## src/rtl/riscv_pkg.sv

```systemverilog
// Shared types and encodings for the RV32I load/store unit: FSM states,
// funct3 size/sign codes and completion codes.
package riscv_pkg;

  typedef enum logic [1:0] {
    IDLE   = 2'b00,
    ACCESS = 2'b01,
    RESP   = 2'b10
  } lsu_state_e;

  localparam logic [2:0] F3_LB  = 3'b000;
  localparam logic [2:0] F3_LH  = 3'b001;
  localparam logic [2:0] F3_LW  = 3'b010;
  localparam logic [2:0] F3_LBU = 3'b100;
  localparam logic [2:0] F3_LHU = 3'b101;
  localparam logic [2:0] F3_SB  = 3'b000;
  localparam logic [2:0] F3_SH  = 3'b001;
  localparam logic [2:0] F3_SW  = 3'b010;

  localparam logic [1:0] RESP_OK       = 2'b00;
  localparam logic [1:0] RESP_MISALIGN = 2'b01;
  localparam logic [1:0] RESP_ILLEGAL  = 2'b10;
  localparam logic [1:0] RESP_TIMEOUT  = 2'b11;

endpackage

```

## src/rtl/riscv_lsu_if.sv

```systemverilog
// Request, memory-bus and completion signals of the LSU; the LSU takes the
// slave view, the core/memory side takes the master view.
interface riscv_lsu_if #(
  parameter int ADDR_W = 32
);
  logic              req_valid;
  logic              req_ready;
  logic              req_load;
  logic              req_store;
  logic [2:0]        req_funct3;
  logic [ADDR_W-1:0] req_addr;
  logic [31:0]       req_wdata;
  logic [4:0]        req_rd;
  logic              mem_req;
  logic              mem_we;
  logic [ADDR_W-1:0] mem_addr;
  logic [31:0]       mem_wdata;
  logic [3:0]        mem_wstrb;
  logic              mem_ack;
  logic [31:0]       mem_rdata;
  logic              resp_valid;
  logic [4:0]        resp_rd;
  logic [31:0]       resp_rdata;
  logic              resp_err;
  logic [1:0]        resp_code;
  logic              busy;

  modport slave (
    input  req_valid, req_load, req_store, req_funct3, req_addr, req_wdata, req_rd,
    input  mem_ack, mem_rdata,
    output req_ready, mem_req, mem_we, mem_addr, mem_wdata, mem_wstrb,
    output resp_valid, resp_rd, resp_rdata, resp_err, resp_code, busy
  );

  modport master (
    output req_valid, req_load, req_store, req_funct3, req_addr, req_wdata, req_rd,
    output mem_ack, mem_rdata,
    input  req_ready, mem_req, mem_we, mem_addr, mem_wdata, mem_wstrb,
    input  resp_valid, resp_rd, resp_rdata, resp_err, resp_code, busy
  );
endinterface

```

## src/rtl/lsu_align.sv

```systemverilog
// Byte-lane logic: store strobe/replication and load lane select with
// sign or zero extension, all driven by funct3 and the low address bits.
module lsu_align
  import riscv_pkg::*;
(
  input  logic [2:0]  funct3_i,
  input  logic [1:0]  addrLo_i,
  input  logic [31:0] wdata_i,
  input  logic [31:0] rdata_i,
  output logic [3:0]  wstrb_o,
  output logic [31:0] wdata_o,
  output logic [31:0] rdata_o
);

  logic [31:0] shifted;

  always_comb begin
    shifted = rdata_i >> {addrLo_i, 3'b000};
    case (funct3_i)
      F3_LB:   rdata_o = {{24{shifted[7]}}, shifted[7:0]};
      F3_LH:   rdata_o = {{16{shifted[15]}}, shifted[15:0]};
      F3_LBU:  rdata_o = {24'h0, shifted[7:0]};
      F3_LHU:  rdata_o = {16'h0, shifted[15:0]};
      default: rdata_o = rdata_i;
    endcase
  end

  // Every lane carries a copy of the store value so the strobe alone picks the target bytes.
  always_comb begin
    case (funct3_i[1:0])
      2'b00: begin
        wstrb_o = 4'b0001 << addrLo_i;
        wdata_o = {4{wdata_i[7:0]}};
      end
      2'b01: begin
        wstrb_o = 4'b0011 << addrLo_i;
        wdata_o = {2{wdata_i[15:0]}};
      end
      default: begin
        wstrb_o = 4'b1111;
        wdata_o = wdata_i;
      end
    endcase
  end

endmodule

```

## src/rtl/riscv_lsu.sv

```systemverilog
// RV32I load/store unit: validates a request, runs one registered memory
// access with an optional ack timeout, and reports a one-cycle completion.
module riscv_lsu
  import riscv_pkg::*;
#(
  parameter int ADDR_W      = 32,
  parameter int TIMEOUT_CYC = 64
) (
  input logic        clk,
  input logic        reset,
  riscv_lsu_if.slave bus
);

  lsu_state_e        state_q;
  logic              memReq_q;
  logic              memWe_q;
  logic [ADDR_W-1:0] memAddr_q;
  logic [31:0]       memWdata_q;
  logic [3:0]        memWstrb_q;
  logic [2:0]        funct3_q;
  logic [1:0]        addrLo_q;
  logic              isStore_q;
  logic [4:0]        rd_q;
  logic [31:0]       cnt_q;
  logic              respValid_q;
  logic [4:0]        respRd_q;
  logic [31:0]       respRdata_q;
  logic              respErr_q;
  logic [1:0]        respCode_q;

  logic        reqReady;
  logic        opLoad;
  logic        opStore;
  logic        illegal;
  logic        misaligned;
  logic        timeoutHit;
  logic [4:0]  rd_d;
  logic [2:0]  alignF3;
  logic [1:0]  alignLo;
  logic [3:0]  alignStrb;
  logic [31:0] alignWdata;
  logic [31:0] alignRdata;

  always_comb begin
    opLoad     = bus.req_load & ~bus.req_store;
    opStore    = bus.req_store & ~bus.req_load;
    illegal    = 1'b1;
    if (opLoad) begin
      illegal = !(bus.req_funct3 inside {F3_LB, F3_LH, F3_LW, F3_LBU, F3_LHU});
    end else if (opStore) begin
      illegal = !(bus.req_funct3 inside {F3_SB, F3_SH, F3_SW});
    end
    misaligned = ((bus.req_funct3[1:0] == 2'b01) && bus.req_addr[0]) ||
                 ((bus.req_funct3[1:0] == 2'b10) && (bus.req_addr[1:0] != 2'b00));
    rd_d       = opLoad ? bus.req_rd : 5'd0;
  end

  assign timeoutHit = (TIMEOUT_CYC != 0) && (cnt_q == 32'(TIMEOUT_CYC - 1));
  assign reqReady   = (state_q == IDLE);

  // The single aligner serves the incoming request in IDLE and the held access afterwards.
  assign alignF3 = reqReady ? bus.req_funct3 : funct3_q;
  assign alignLo = reqReady ? bus.req_addr[1:0] : addrLo_q;

  lsu_align u_align (
    .funct3_i (alignF3),
    .addrLo_i (alignLo),
    .wdata_i  (bus.req_wdata),
    .rdata_i  (bus.mem_rdata),
    .wstrb_o  (alignStrb),
    .wdata_o  (alignWdata),
    .rdata_o  (alignRdata)
  );

  always_ff @(posedge clk or negedge reset) begin
    if (!reset) begin
      state_q     <= IDLE;
      memReq_q    <= 1'b0;
      memWe_q     <= 1'b0;
      memAddr_q   <= '0;
      memWdata_q  <= '0;
      memWstrb_q  <= '0;
      funct3_q    <= '0;
      addrLo_q    <= '0;
      isStore_q   <= 1'b0;
      rd_q        <= '0;
      cnt_q       <= '0;
      respValid_q <= 1'b0;
      respRd_q    <= '0;
      respRdata_q <= '0;
      respErr_q   <= 1'b0;
      respCode_q  <= RESP_OK;
    end else begin
      case (state_q)
        IDLE: begin
          if (bus.req_valid) begin
            funct3_q  <= bus.req_funct3;
            addrLo_q  <= bus.req_addr[1:0];
            isStore_q <= opStore;
            rd_q      <= rd_d;
            if (illegal || misaligned) begin
              state_q     <= RESP;
              respValid_q <= 1'b1;
              respRd_q    <= rd_d;
              respRdata_q <= '0;
              respErr_q   <= 1'b1;
              respCode_q  <= illegal ? RESP_ILLEGAL : RESP_MISALIGN;
            end else begin
              state_q    <= ACCESS;
              memReq_q   <= 1'b1;
              memWe_q    <= opStore;
              memAddr_q  <= {bus.req_addr[ADDR_W-1:2], 2'b00};
              memWdata_q <= opStore ? alignWdata : 32'h0;
              memWstrb_q <= opStore ? alignStrb : 4'b0000;
              cnt_q      <= '0;
            end
          end
        end
        ACCESS: begin
          // An ack arriving in the final timeout cycle still completes normally.
          if (bus.mem_ack || timeoutHit) begin
            state_q     <= RESP;
            memReq_q    <= 1'b0;
            memWe_q     <= 1'b0;
            memWstrb_q  <= 4'b0000;
            respValid_q <= 1'b1;
            respRd_q    <= rd_q;
            respRdata_q <= (bus.mem_ack && !isStore_q) ? alignRdata : 32'h0;
            respErr_q   <= !bus.mem_ack;
            respCode_q  <= bus.mem_ack ? RESP_OK : RESP_TIMEOUT;
          end else begin
            cnt_q <= cnt_q + 32'd1;
          end
        end
        default: begin
          state_q     <= IDLE;
          respValid_q <= 1'b0;
        end
      endcase
    end
  end

  assign bus.req_ready  = reqReady;
  assign bus.busy       = !reqReady || bus.req_valid;
  assign bus.mem_req    = memReq_q;
  assign bus.mem_we     = memWe_q;
  assign bus.mem_addr   = memAddr_q;
  assign bus.mem_wdata  = memWdata_q;
  assign bus.mem_wstrb  = memWstrb_q;
  assign bus.resp_valid = respValid_q;
  assign bus.resp_rd    = respRd_q;
  assign bus.resp_rdata = respRdata_q;
  assign bus.resp_err   = respErr_q;
  assign bus.resp_code  = respCode_q;

endmodule
```

## src/flat_wrapper.sv

```systemverilog
// flat-port wrapper written by rule: the top's interface ports become plain ports
module riscv_lsu_flat import riscv_pkg::*;
#(
  parameter int ADDR_W      = 32,
  parameter int TIMEOUT_CYC = 64
)
  (clk, reset, bus_req_valid, bus_req_load, bus_req_store, bus_req_funct3, bus_req_addr, bus_req_wdata, bus_req_rd, bus_mem_ack, bus_mem_rdata, bus_req_ready, bus_mem_req, bus_mem_we, bus_mem_addr, bus_mem_wdata, bus_mem_wstrb, bus_resp_valid, bus_resp_rd, bus_resp_rdata, bus_resp_err, bus_resp_code, bus_busy);
  riscv_lsu_if #(.ADDR_W(ADDR_W)) bus_i ();
  input logic clk;
  input logic reset;
  input wire logic [$bits(bus_i.req_valid)-1:0] bus_req_valid;
  input wire logic [$bits(bus_i.req_load)-1:0] bus_req_load;
  input wire logic [$bits(bus_i.req_store)-1:0] bus_req_store;
  input wire logic [$bits(bus_i.req_funct3)-1:0] bus_req_funct3;
  input wire logic [$bits(bus_i.req_addr)-1:0] bus_req_addr;
  input wire logic [$bits(bus_i.req_wdata)-1:0] bus_req_wdata;
  input wire logic [$bits(bus_i.req_rd)-1:0] bus_req_rd;
  input wire logic [$bits(bus_i.mem_ack)-1:0] bus_mem_ack;
  input wire logic [$bits(bus_i.mem_rdata)-1:0] bus_mem_rdata;
  output wire logic [$bits(bus_i.req_ready)-1:0] bus_req_ready;
  output wire logic [$bits(bus_i.mem_req)-1:0] bus_mem_req;
  output wire logic [$bits(bus_i.mem_we)-1:0] bus_mem_we;
  output wire logic [$bits(bus_i.mem_addr)-1:0] bus_mem_addr;
  output wire logic [$bits(bus_i.mem_wdata)-1:0] bus_mem_wdata;
  output wire logic [$bits(bus_i.mem_wstrb)-1:0] bus_mem_wstrb;
  output wire logic [$bits(bus_i.resp_valid)-1:0] bus_resp_valid;
  output wire logic [$bits(bus_i.resp_rd)-1:0] bus_resp_rd;
  output wire logic [$bits(bus_i.resp_rdata)-1:0] bus_resp_rdata;
  output wire logic [$bits(bus_i.resp_err)-1:0] bus_resp_err;
  output wire logic [$bits(bus_i.resp_code)-1:0] bus_resp_code;
  output wire logic [$bits(bus_i.busy)-1:0] bus_busy;
  assign bus_i.req_valid = bus_req_valid;
  assign bus_i.req_load = bus_req_load;
  assign bus_i.req_store = bus_req_store;
  assign bus_i.req_funct3 = bus_req_funct3;
  assign bus_i.req_addr = bus_req_addr;
  assign bus_i.req_wdata = bus_req_wdata;
  assign bus_i.req_rd = bus_req_rd;
  assign bus_i.mem_ack = bus_mem_ack;
  assign bus_i.mem_rdata = bus_mem_rdata;
  assign bus_req_ready = bus_i.req_ready;
  assign bus_mem_req = bus_i.mem_req;
  assign bus_mem_we = bus_i.mem_we;
  assign bus_mem_addr = bus_i.mem_addr;
  assign bus_mem_wdata = bus_i.mem_wdata;
  assign bus_mem_wstrb = bus_i.mem_wstrb;
  assign bus_resp_valid = bus_i.resp_valid;
  assign bus_resp_rd = bus_i.resp_rd;
  assign bus_resp_rdata = bus_i.resp_rdata;
  assign bus_resp_err = bus_i.resp_err;
  assign bus_resp_code = bus_i.resp_code;
  assign bus_busy = bus_i.busy;
  riscv_lsu #(.ADDR_W(ADDR_W), .TIMEOUT_CYC(TIMEOUT_CYC)) u_core (.clk(clk), .reset(reset), .bus(bus_i));
endmodule
```

## config.mk

```make
export PLATFORM = ihp-sg13g2
export DESIGN_NAME = riscv_lsu_flat
export DESIGN_NICKNAME = d
export VERILOG_FILES = /design/src/rtl/riscv_pkg.sv /design/src/rtl/riscv_lsu_if.sv /design/src/rtl/lsu_align.sv /design/src/rtl/riscv_lsu.sv /design/src/flat_wrapper.sv
export SDC_FILE = /design/constraint.sdc
export NUM_CORES = 1
export LEC_CHECK = 0
export BUFFER_PORTS_ARGS = -buffer_cell sg13g2_buf_2
export CAP_MARGIN = 20
export CORE_MARGIN = 30
export CORE_UTILIZATION = 55
export CTS_BUF_LIST = sg13g2_buf_16
export DETAILED_ROUTE_END_ITERATION = 12
export PLACE_DENSITY = 0.88
export SETUP_SLACK_MARGIN = 0.5
export SYNTH_ARGS = -nofsm -noshare
export SYNTH_HDL_FRONTEND = slang
export SYNTH_SLANG_ARGS = --single-unit
```

## constraint.sdc

```tcl
create_clock -name clk -period 2.1 [get_ports clk]
set_input_delay 0.105 -clock clk [delete_from_list [all_inputs] [get_ports clk]]
set_output_delay 0.105 -clock clk [all_outputs]
set_load 0.01 [all_outputs]
```

==> results of run 1 <==
metrics by stage:
| stage | utilization, % | power (uW) |
|---|---|---|
| floorplan | - | 7473 |
| global placement | 62.53 | 8480 |
| detailed placement | 62.53 | 8580 |
| CTS | 72.77 | 13300 |
| global route | 74.75 | 14010 |
| finish | 74.75 | 13540 |
power by group through the flow:
stage	registers [uW]	logic, uW	clock network [uW]
after floorplan	5760	1710	0
after global placement	5700	2780	0
after detailed placement	5720	2860	0
after CTS	5710	2990	4590
after global routing	5820	3440	4750
final	5740	3190	4610
worst min-delay path, stage by stage:
cell	delay [ns]
buf_2	0.06
nand2_1	0.05
o21ai_1	0.05
metal layers:
metal / vias to the layer above / routed length [um]
Metal3: 556 / 16510
Metal5: - / 8
Metal4: 4 / 3365
Metal2: 3935 / 21660
Metal1: 3846 / -
area by class of cell:
cell class | count | area, um2
clock buffers | 49 | 2223
clock inverters | 6 | 32.66
fillers | 1017 | 6659
inverters | 38 | 212.3
multi-input cells | 605 | 6115
flip-flops and latches | 154 | 7546
tie cells | 2 | 14.52
repair buffers | 376 | 3569
kinds of logic after synthesis:
| kind of cell | Yosys count | share of synthesized area, % |
|---|---|---|
| buf+inv | 105 | 6.914 |
| flops | 154 | 51.71 |
| compound gates | 224 | 14.79 |
| simple gates | 326 | 19.59 |
| xor+xnor | 1 | 0.09948 |
| mux | 54 | 6.852 |
| other cells | 1 | 0.04974 |
sequential cells by signal, indices dropped and copies added, names as in the netlist, 3 cells and up:
register	cells
u_core.bus.resp_rdata	32
u_core.funct3_q	3
u_core.bus.mem_wstrb	4
u_core.bus.mem_wdata	32
u_core.rd_q	5
u_core.bus.resp_rd	5
u_core.bus.mem_addr	30
u_core.cnt_q	32
cells in the mapped netlist:
cell type	number
or3_1	20
and4_1	2
or3_2	1
nand2_1	119
a21oi_1	70
nand3_1	44
o21ai_1	119
nand2_2	1
nand4_1	14
nand2b_1	17
nor2_2	1
a21o_1	13
and2_1	20
a22oi_1	11
tielo	1
nor2_1	43
buf_8	11
mux4_1	1
nor4_2	2
nor3_1	4
dfrbpq_1	154
buf_4	12
or4_1	1
xnor2_1	1
buf_2	24
buf_1	20
nor2b_1	13
inv_4	1
nor3_2	2
mux2_1	53
nand3b_1	2
a221oi_1	11
and3_1	2
inv_1	37
nor4_1	9
or2_1	9
what timing repair did:
| item | CTS | global route |
|---|---|---|
| hold buffers | 21 | 12 |
| resized for setup | 15 | 33 |
| pin swaps | 3 | 9 |
| setup buffers | 9 | 21 |
| endpoints found under the setup margin | 79 | 76 |
| cloned | 0 | 0 |
| endpoints found under the hold margin | 21 | 12 |
final timing paths:
check | from | end | slack (ns) | cells past startpoint
min | bus_req_rd[4] | u_core.rd_q[4] | 0.02 | 3
min reg2reg | u_core.rd_q[0] | u_core.rd_q[0] | 0.28 | 2
max in group asynchronous | reset | u_core.cnt_q[3] | 1.28 | 4
min in group asynchronous | reset | u_core.bus.mem_wdata[24] | 0.21 | 2
max | u_core.cnt_q[12] | u_core.cnt_q[11] | 0.40 | 8
max reg2reg | u_core.cnt_q[12] | u_core.cnt_q[11] | 0.40 | 8
==> metrics, run 1 <==
status=finished with violations; failing checks=fanout limit; Setup CP Type=reg -> reg; GPL Wtd Cong=0.6177; post-layout min period=1.702 ns; vias post-DR=8341; diodes inserted=0; htree depth=5; type of origin of the critical path=flop; Placed Area=16490 um2; register bit total from synthesis=154; Skew-Pair Late Insertion Delay=0.30 ns; initial antenna violation count=0; Area contributors post-synth=dfrbpq_1 52%, o21ai_1 7.4%, mux2_1 6.6%; Finished Layout Cells=1230; combinational share of power=23.6%; Worst Path Required=2.25 ns; die width=222.9 um; buffers and inverters on the worst path=2; max-cap check violation count=0; Ys Warns=1; area grow syn2layout=35.09%; Final nets=1336; # port buffers=220; CP arrival=1.85 ns; maximum vdd drop=0.02956 V; commonest non-fill, non-tap cell in the layout=buf_2; area leader, netlist=dfrbpq_1; die height=222.9 um; switching share of total power=25.59%; Inst Count DP=1112; crit-path max cell delay=0.24 ns; area share of the leading cell type in the synthesized netlist=51.71%; First-pass DRT Iterations=5; CTS tree=built; RSZ-0062 raised after global routing=true; clock root buffer=buf_16; Total GRT Usage=10.12%; WL/cell=33.77 um; Gate Count Post-Synth=865; max-fanout violation count=1; fin area=19710 um2; DP Worst Slack=0.3152 ns; global route hottest layer=Metal2; clock power share=34.0%; crit path capture type=flop; commonest non-fill, non-tap cells in the layout=243 x buf_2, 153 x dfrbpq_1, 119 x nand2_1, 119 x o21ai_1, 90 x buf_1; clock sinks=154; Final Hold Vio Count=0; relative slew slack=82.51%; Clock Path Buffers=3; Tap Count=0; Max Clock Freq=587.7 MHz; number of global-route vias before repair=7649; crit path cell chain=nor4_1 -> nand4_1 -> o21ai_1 -> and3_2 -> buf_2 -> buf_1 -> o21ai_1 -> a21oi_1; Rows=43; Inserted Clock Buffers=49; total gr overflow=0; post-DP HPWL=29100 um; Max Slew Vio Count=0; Metal3 usage=14.47%; Die ar.=49680 um2; layout cell share with drive strength beyond 1=26.67%; Slowest cell on crit path=nor4_1; Seq/Total Area, Yosys=51.71%; post-DR vias/cell=6.781; core area=26370 um2; type of the worst min-delay path=in -> reg; initial DRC count=744; syn avg cell area=16.87 um2; Metal4 capacity usage during global routing=0.6242%; most frequent cell on the critical path=o21ai_1; Pwr per Cell Area=686.8 nW/um2; first-pass GRT wire length=56770 um; crit-path leading delay family=simple AND/OR/NAND/NOR gates; Clock Pin Slew Worst Setup and Hold Paths=0.02 ns; routing usage on Metal2=26.80%; largest net degree at the start of global routing=17; Slew @ Worst Pin=0.4384 ns; internal power=10070 uW; synth unique cells=36; fin crit share=81.03%; Mapped Area=14590 um2; setup tns final=0 ns; final wirelength=41540 um; critical-path maximum fanout=8; Final Skew=0.01711 ns; final worst-path setup slack=0.3984 ns; Sw Pwr=3464 uW; number of remaining DRC errors=0; Detail Route Antenna Nets=0; hold_ws=0.01522 ns; part of the power in registers=42.4%; Setup-failing EPs final=0; starting density of the core=55.33%; P_leak=0.6116 uW; Top Ports=223
(Power assumes the default switching activity.)
==> inputs of run 2 (changes only) <==
--- a/config.mk
+++ b/config.mk
@@ -5,10 +5,11 @@
 export SDC_FILE = /design/constraint.sdc
 export NUM_CORES = 1
 export LEC_CHECK = 0
+export ABC_AREA = 1
 export BUFFER_PORTS_ARGS = -buffer_cell sg13g2_buf_2
 export CAP_MARGIN = 20
 export CORE_MARGIN = 30
-export CORE_UTILIZATION = 55
+export CORE_UTILIZATION = 54
 export CTS_BUF_LIST = sg13g2_buf_16
 export DETAILED_ROUTE_END_ITERATION = 12
 export PLACE_DENSITY = 0.88
==> constraint.sdc (replaced) <==
create_clock -name clk -period 1.6 [get_ports clk]
set_input_delay 0.08 -clock clk [delete_from_list [all_inputs] [get_ports clk]]
set_output_delay 0.08 -clock clk [all_outputs]
set_load 0.01 [all_outputs]
==> run 2 against run 1 <==
  * The flow finishes with violations (fanout limit, setup timing)
  * Sequential cell count stayed put
  * Non-clock buffer count up 167
  * Critical path depth is 5 higher
  * Worst setup slack worse by 1.1 ns
  * Clock skew decreased by 0.0040 ns
  * Worst hold slack gained 0.023 ns
  * Wire length increased by 59%
  * First-iteration DRC count rose by 140%
  * Global-route usage is 4.0 points higher
  * Register-to-register slack worse by 1.1 ns
  * Sequential share of layout area shrank 5.6 points
  * Core utilization up 16 points
  * Critical path type unchanged
  * Critical endpoint is now u_core.cnt_q[30]
==> metrics, run 2 <==
Final nets=1521 (was 1336); area leader, netlist=dfrbpq_1 (unchanged); number of fill cells in the layout=448 (was 1017); xor/xnor cell area share of the yosys netlist=0.1048% (was 0.09948%); initial DRC count=1780 (was 744); Final Hold Vio Count=0 (unchanged); First-pass DRT Iterations=5 (unchanged); core area=25380 um2 (was 26370 um2); Slew @ Worst Pin=0.3389 ns (was 0.4384 ns); area grow syn2layout=66.86% (was 35.09%); crit path capture type=flop (unchanged); Clock Pin Slew Worst Setup and Hold Paths=0.02 ns (about the same); die height=220.1 um (was 222.9 um); clock sinks=154 (unchanged); most frequent cell on the critical path=nand4_1 (was o21ai_1); post-synthesis compound-gate area fraction=15.64% (was 14.79%); post-synthesis mux area share=4.587% (was 6.852%); die width=220.1 um (was 222.9 um); register bit total from synthesis=154 (unchanged); largest net degree at the start of global routing=17 (unchanged); simple-gate share of the synthesized area=18.44% (was 19.59%); commonest cells in the synthesized netlist=154 x dfrbpq_1, 136 x nand2_1, 121 x o21ai_1 (was 154 x dfrbpq_1, 119 x nand2_1, 119 x o21ai_1); maximum vdd drop=0.02284 V (was 0.02956 V); syn avg cell area=16.01 um2 (was 16.87 um2); max-cap check violation count=0 (unchanged); Ys Warns=1 (unchanged); DP Worst Slack=-0.1124 ns (was 0.3152 ns); fin crit share=141.3% (was 81.03%); post-DP HPWL=29740 um (was 29100 um); CP arrival=2.41 ns (was 1.85 ns); Tap Count=0 (unchanged); commonest non-fill, non-tap cell in the layout=buf_2 (unchanged); Max Clock Freq=442.3 MHz (was 587.7 MHz); crit path cell chain=nand3_1 -> nor2_2 -> nand4_1 -> nor3_2 -> nand4_1 -> nor3_2 -> nand2_2 -> nor2_2 -> buf_1 -> nand4_1 -> buf_1 -> o21ai_1 -> a21oi_1 (was nor4_1 -> nand4_1 -> o21ai_1 -> and3_2 -> buf_2 -> buf_1 -> o21ai_1 -> a21oi_1); number of remaining DRC errors=0 (unchanged); final wirelength=66140 um (was 41540 um); Final Skew=0.01312 ns (was 0.01711 ns); final worst-path setup slack=-0.6609 ns (was 0.3984 ns); Seq/Total Area, Yosys=54.49% (was 51.71%); Detail Route Antenna Nets=0 (unchanged); crit-path max cell delay=0.26 ns (was 0.24 ns); synth unique cells=30 (was 36); Top Ports=223 (unchanged); number of global-route vias before repair=9244 (was 7649); Pwr per Cell Area=909.8 nW/um2 (was 686.8 nW/um2); initial antenna violation count=0 (unchanged); total gr overflow=0 (unchanged); max-fanout violation count=1 (unchanged); status=finished with violations (unchanged); area share of the leading cell type in the synthesized netlist=54.49% (was 51.71%); Setup CP Type=reg -> reg (unchanged); htree depth=5 (unchanged); layout cell share with drive strength beyond 1=37.78% (was 26.67%); count leader, synth=dfrbpq_1 (unchanged); Mapped Area=13850 um2 (was 14590 um2); # port buffers=220 (unchanged); Max Slew Vio Count=0 (unchanged); post-layout min period=2.261 ns (was 1.702 ns); Setup-failing EPs final=88 (was 0); Slowest cell on crit path=nand4_1 (was nor4_1); commonest non-fill, non-tap cells in the layout=251 x buf_2, 164 x buf_1, 147 x dfrbpq_1, 121 x o21ai_1, 92 x inv_1 (was 243 x buf_2, 153 x dfrbpq_1, 119 x nand2_1, 119 x o21ai_1, 90 x buf_1); starting density of the core=54.56% (was 55.33%); Area contributors post-synth=dfrbpq_1 54%, o21ai_1 7.9%, nand2_1 7.1% (was dfrbpq_1 52%, o21ai_1 7.4%, mux2_1 6.6%); vias post-DR=10900 (was 8341); type of origin of the critical path=flop (unchanged); first-pass GRT wire length=76080 um (was 56770 um); Gate Count Post-Synth=865 (unchanged); main combinational cell family by area after synthesis=simple AND/OR/NAND/NOR gates (unchanged); Rows=42 (was 43); ys flop type=dfrbpq_1 (unchanged); Inst Count DP=1161 (was 1112); Inserted Clock Buffers=49 (unchanged); failing checks=fanout limit, setup timing (was fanout limit); Finished Layout Cells=1416 (was 1230); clock root buffer=buf_16 (unchanged); FF+latch area=7557 um2 (was 7546 um2); Die ar.=48460 um2 (was 49680 um2); Total GRT Usage=14.16% (was 10.12%); RSZ-0062 raised after global routing=true (unchanged); diodes inserted=0 (unchanged); P_leak=0.4814 uW (was 0.6116 uW); post-DR vias/cell=7.698 (was 6.781); Overall Power=21020 uW (was 13540 uW); GPL Wtd Cong=0.5915 (was 0.6177); WL/cell=46.71 um (was 33.77 um); multi-input logic area=5897 um2 (was 6115 um2); type of the worst min-delay path=in -> reg (unchanged); Skew-Pair Late Insertion Delay=0.30 ns (about the same); Clock Path Buffers=3 (unchanged); CTS tree=built (unchanged); relative slew slack=86.49% (was 82.51%); critical-path maximum fanout=3 (was 8); Worst Path Required=1.74 ns (was 2.25 ns)
[run 2: cell count changes after synthesis, sizes merged, moves of 16 or more]
cell and delta:
or3 -21, a21oi -32, inv +61, and2 -16, nand2 +20, mux2 -18, buf -18, a21o +18
[run 2: worst max-delay path, delay by kind of cell (launching register included)]
kind | cells | cell delay [ns]
AO/OA/AOI/OAI | 2 | 0.32
buffers and inverters | 2 | 0.24
flip-flops | 1 | 0.19
AND/OR/NAND/NOR | 9 | 1.36
[run 2: worst paths after layout]
kind	end	start	cells after the start	slack, ns
max	u_core.cnt_q[30]	u_core.cnt_q[2]	13	-0.66
min	u_core.addrLo_q[0]	bus_req_addr[0]	3	0.04
max reg2reg	u_core.cnt_q[30]	u_core.cnt_q[2]	13	-0.66
min reg2reg	u_core.bus.resp_rdata[24]	u_core.bus.resp_rdata[24]	2	0.30
max in group asynchronous	u_core.bus.mem_addr[22]	reset	4	0.78
min in group asynchronous	u_core.bus.resp_rdata[19]	reset	1	0.09
[run 2: routing by layer]
metal	track usage, %	share of wire [%]	vias up	wire, um
Metal5	0.05747	0.59	-	393
Metal3	18.96	36	1503	23890
Metal2	36.35	43	5176	28520
Metal4	3.554	20	88	13340
Metal1	-	-	4134	-
[run 2: what timing repair did]
action / 4_1_cts / 5_1_grt
hold buffers: 47 / 1
gates resized for setup: 207 / 76
setup buffers: 97 / 54
pin swaps: 43 / 36
endpoints found under the setup margin: 150 / 156
hold endpoints to repair: 49 / 1
[run 2: layout make-up]
| cell class | instances | share of cell area, % |
|---|---|---|
| clock buffer | 49 | 9.621 |
| clock inverter | 7 | 0.1649 |
| inverter | 99 | 2.568 |
| multi-input combinational | 562 | 25.52 |
| sequential | 154 | 32.71 |
| tie | 2 | 0.06283 |
| timing repair buffer | 543 | 29.35 |
[run 2: cell families (layout without fill, tap and decap cells)]
family                 count (synthesis)  in the layout
other                                  1              2
XOR/XNOR                               1              1
AND/OR/NAND/NOR                      307            307
flip-flops                           154            154
AO/OA/AOI/OAI                        219            219
buffers and inverters                148            698
multiplexers                          35             35
[run 2: stage by stage]
| step | instance area [um2] | hold slack (ns) | setup TNS [ns] | util, % |
|---|---|---|---|---|
| after global placement | 16710 | 0.2584 | 0 | 65.86 |
| after detailed placement | 16710 | 0.2631 | -0.3422 | 65.86 |
| after global routing | 23100 | 0.01694 | -28.08 | 91.04 |
| final | 23100 | 0.03870 | -23.19 | 91.04 |
| after CTS | 22100 | 0.0002259 | -0.3005 | 87.07 |
| after floorplan | 14460 | 0.1609 | -0.01255 | - |
[run 2: power breakdown]
group	switching [uW]	total, uW	internal, uW
clock network	1840	6290	4450
logic	3890	6990	3090
registers	681	7750	7060
total	6410	21000	14600
==> inputs of run 3 (changes only) <==
--- a/config.mk
+++ b/config.mk
@@ -12,7 +12,9 @@
 export CORE_UTILIZATION = 54
 export CTS_BUF_LIST = sg13g2_buf_16
 export DETAILED_ROUTE_END_ITERATION = 12
-export PLACE_DENSITY = 0.88
+export GPL_ROUTABILITY_DRIVEN = 0
+export GPL_TIMING_DRIVEN = 0
+export PLACE_DENSITY = 0.83
 export SETUP_SLACK_MARGIN = 0.5
 export SYNTH_ARGS = -nofsm -noshare
 export SYNTH_HDL_FRONTEND = slang
==> run 3 against run 2 <==
  * The run still ends with fanout limit, setup timing unresolved
  * Sequential power up 0.6%
  * Wire length grew 13%
  * Sequential cell count did not move
  * Global-route usage grew 1.0 points
  * Worst hold slack improved by 0.042 ns
  * Sequential share of layout area down 1.7 points
  * Worst setup slack got worse by 0.015 ns
  * Core utilization increased by 5.1 points
  * Register-to-register slack got worse by 0.02 ns
  * Non-clock buffer count is 39 higher
  * Die area unchanged
  * Critical path type unchanged
  * Largest power group is now combinational cells
  * Highest routed layer unchanged
==> metrics, run 3 (synthesis results as in run 2) <==
status=finished with violations (unchanged); number of fill cells in the layout=290 (was 448); starting density of the core=54.56% (unchanged); Slew @ Worst Pin=0.3561 ns (was 0.3389 ns); Setup CP Type=reg -> reg (unchanged); worst r2r dst=u_core.cnt_q[28] (was u_core.cnt_q[30]); crit-path leading delay family=simple AND/OR/NAND/NOR gates (unchanged); final worst-path setup slack=-0.6763 ns (was -0.6609 ns); Skew-Pair Late Insertion Delay=0.30 ns (about the same); P_leak=0.4493 uW (was 0.4814 uW); worst reg2reg setup slack=-0.68 ns (was -0.66 ns); die width=220.1 um (unchanged); multi-input logic area=5886 um2 (was 5897 um2); RSZ-0062 raised after global routing=true (unchanged); Clock Pin Slew Worst Setup and Hold Paths=0.02 ns (about the same); core area=25380 um2 (unchanged); Metal3 usage=20.17% (was 18.96%); First-pass DRT Iterations=5 (unchanged); diodes inserted=0 (unchanged); largest net degree at the start of global routing=17 (unchanged); hold_ws=0.08046 ns (was 0.03870 ns); layout cell share with drive strength beyond 1=40.62% (was 37.78%); Crit path depth=15 (was 13); post-DR vias/cell=7.808 (was 7.698); Reg2Reg Depth=15 (was 13); max-cap check violation count=0 (unchanged); hold_sp=bus_mem_rdata[25] (was bus_req_addr[0]); Layout Utilization=96.14% (was 91.04%); routing usage on Metal2=38.65% (was 36.35%); fin crit share=142.3% (was 141.3%); # port buffers=220 (unchanged); worst r2r src=u_core.cnt_q[5] (was u_core.cnt_q[2]); total gr overflow=0 (unchanged); first-pass GRT wire length=80810 um (was 76080 um); Die ar.=48460 um2 (unchanged); Critical Path Sink=u_core.cnt_q[28] (was u_core.cnt_q[30]); max-fanout violation count=1 (unchanged); Total GRT Usage=15.18% (was 14.16%); crit-path max cell delay=0.21 ns (was 0.26 ns); critical-path maximum fanout=5 (was 3); Pwr per Cell Area=920.7 nW/um2 (was 909.8 nW/um2); die height=220.1 um (unchanged); crit path capture type=flop (unchanged); Final nets=1560 (was 1521); clock root buffer=buf_16 (unchanged); DP Worst Slack=-0.8086 ns (was -0.1124 ns); Final Skew=0.01423 ns (was 0.01312 ns); CP arrival=2.43 ns (was 2.41 ns); number of remaining DRC errors=0 (unchanged); Slowest cell on crit path=dfrbpq_1 (was nand4_1); Max Clock Freq=439.3 MHz (was 442.3 MHz); type of the worst min-delay path=in -> reg (unchanged); maximum vdd drop=0.01604 V (was 0.02284 V); commonest non-fill, non-tap cell in the layout=buf_2 (unchanged); CTS tree=built (unchanged); Max Slew Vio Count=0 (unchanged); area grow syn2layout=76.20% (was 66.86%); Detail Route Antenna Nets=0 (unchanged); vias post-DR=11360 (was 10900); initial DRC count=1814 (was 1780); type of origin of the critical path=flop (unchanged); Hold Crit Depth=3 (unchanged); number of global-route vias before repair=9536 (was 9244); initial antenna violation count=0 (unchanged); htree depth=5 (unchanged); global route hottest layer=Metal2 (unchanged); most frequent cell on the critical path=nand3_1 (was nand4_1); crit path from=u_core.cnt_q[5] (was u_core.cnt_q[2]); setup tns final=-32.39 ns (was -23.19 ns); post-layout min period=2.276 ns (was 2.261 ns); Top Ports=223 (unchanged); final wirelength=74480 um (was 66140 um); crit path cell chain=nand3_1 -> nor2_2 -> nand4_1 -> buf_2 -> nor3_2 -> nand4_1 -> buf_2 -> nor3_2 -> nand2_2 -> nor2_2 -> buf_1 -> nand3_1 -> buf_1 -> nand3_1 -> o21ai_1 (was nand3_1 -> nor2_2 -> nand4_1 -> nor3_2 -> nand4_1 -> nor3_2 -> nand2_2 -> nor2_2 -> buf_1 -> nand4_1 -> buf_1 -> o21ai_1 -> a21oi_1); fin area=24400 um2 (was 23100 um2); Inserted Clock Buffers=49 (unchanged); failing checks=fanout limit, setup timing (unchanged); Placed Area=17010 um2 (was 16710 um2); Clock Path Buffers=3 (unchanged); Metal4 capacity usage during global routing=4.373% (was 3.554%); Setup-failing EPs final=90 (was 88); WL/cell=51.19 um (was 46.71 um); clock sinks=154 (unchanged); buffers and inverters on the worst path=4 (was 2); post-DP HPWL=31340 um (was 29740 um); Worst Path Required=1.76 ns (was 1.74 ns); FF+latch area=7562 um2 (was 7557 um2); commonest non-fill, non-tap cells in the layout=263 x buf_2, 154 x buf_1, 144 x dfrbpq_1, 121 x o21ai_1, 99 x buf_16 (was 251 x buf_2, 164 x buf_1, 147 x dfrbpq_1, 121 x o21ai_1, 92 x inv_1); Final Hold Vio Count=0 (unchanged); Rows=42 (unchanged); relative slew slack=85.80% (was 86.49%); Tap Count=0 (unchanged)
run 3: cell types whose count changed in the layout (fill, tap and decap cells not counted), sizes merged:
| cell | delta |
|---|---|
| buf | +34 |
| dlygate4sd3 | +5 |
run 3: timing repair:
| action | 4_1_cts | 5_1_grt |
|---|---|---|
| endpoints found under the hold margin | 55 | 0 |
| setup buffers | 126 | 58 |
| hold buffers | 53 | 0 |
| setup endpoints to repair | 153 | 155 |
| gates resized for setup | 268 | 129 |
| pin swaps | 70 | 55 |
run 3: area by class of cell:
type | instances | area share, %
Sequential cell | 154 | 31.00
Multi-Input combinational cell | 562 | 24.13
Tie cell | 2 | 0.05950
Clock buffer | 49 | 9.111
Timing Repair Buffer | 533 | 27.75
Inverter | 99 | 2.648
Clock inverter | 7 | 0.1562
Buffer | 49 | 5.154
run 3: metrics by stage:
| step | cells | total power, uW |
|---|---|---|
| 2_1_floorplan | 866 | 10140 |
| 3_3_place_gp | 1086 | 11810 |
| 3_5_place_dp | 1162 | 12140 |
| 4_1_cts | 1397 | 19910 |
| 5_1_grt | 1455 | 22740 |
| 6_report | 1455 | 22460 |
run 3: worst min path at each step:
stage	endpoint	slack [ns]
5_1_grt	u_core.bus.resp_rdata[23]	0.05
4_1_cts	u_core.bus.resp_rdata[4]	0.002
6_report	u_core.bus.resp_rdata[25]	0.08
2_1_floorplan	u_core.cnt_q[7]	0.16
3_3_place_gp	u_core.cnt_q[1]	0.26
3_5_place_dp	u_core.cnt_q[7]	0.26
run 3: worst reg2reg max path, delay by kind of cell, from the launching register on:
family | cells | stage delay (ns)
DFF | 1 | 0.21
and+or+nand+nor | 10 | 1.35
buffers and inverters | 4 | 0.50
AOI/OAI and AO/OA | 1 | 0.09
run 3: report_power, final:
group | internal [uW] | switching [uW]
sequential | 7070 | 729
combinational | 3890 | 4440
clock | 4450 | 1880
run 3: per-layer routing:
metal | vias up | routed length, um
Metal5 | - | 717
Metal1 | 4205 | -
Metal2 | 5390 | 30500
Metal4 | 144 | 17110
Metal3 | 1622 | 26160
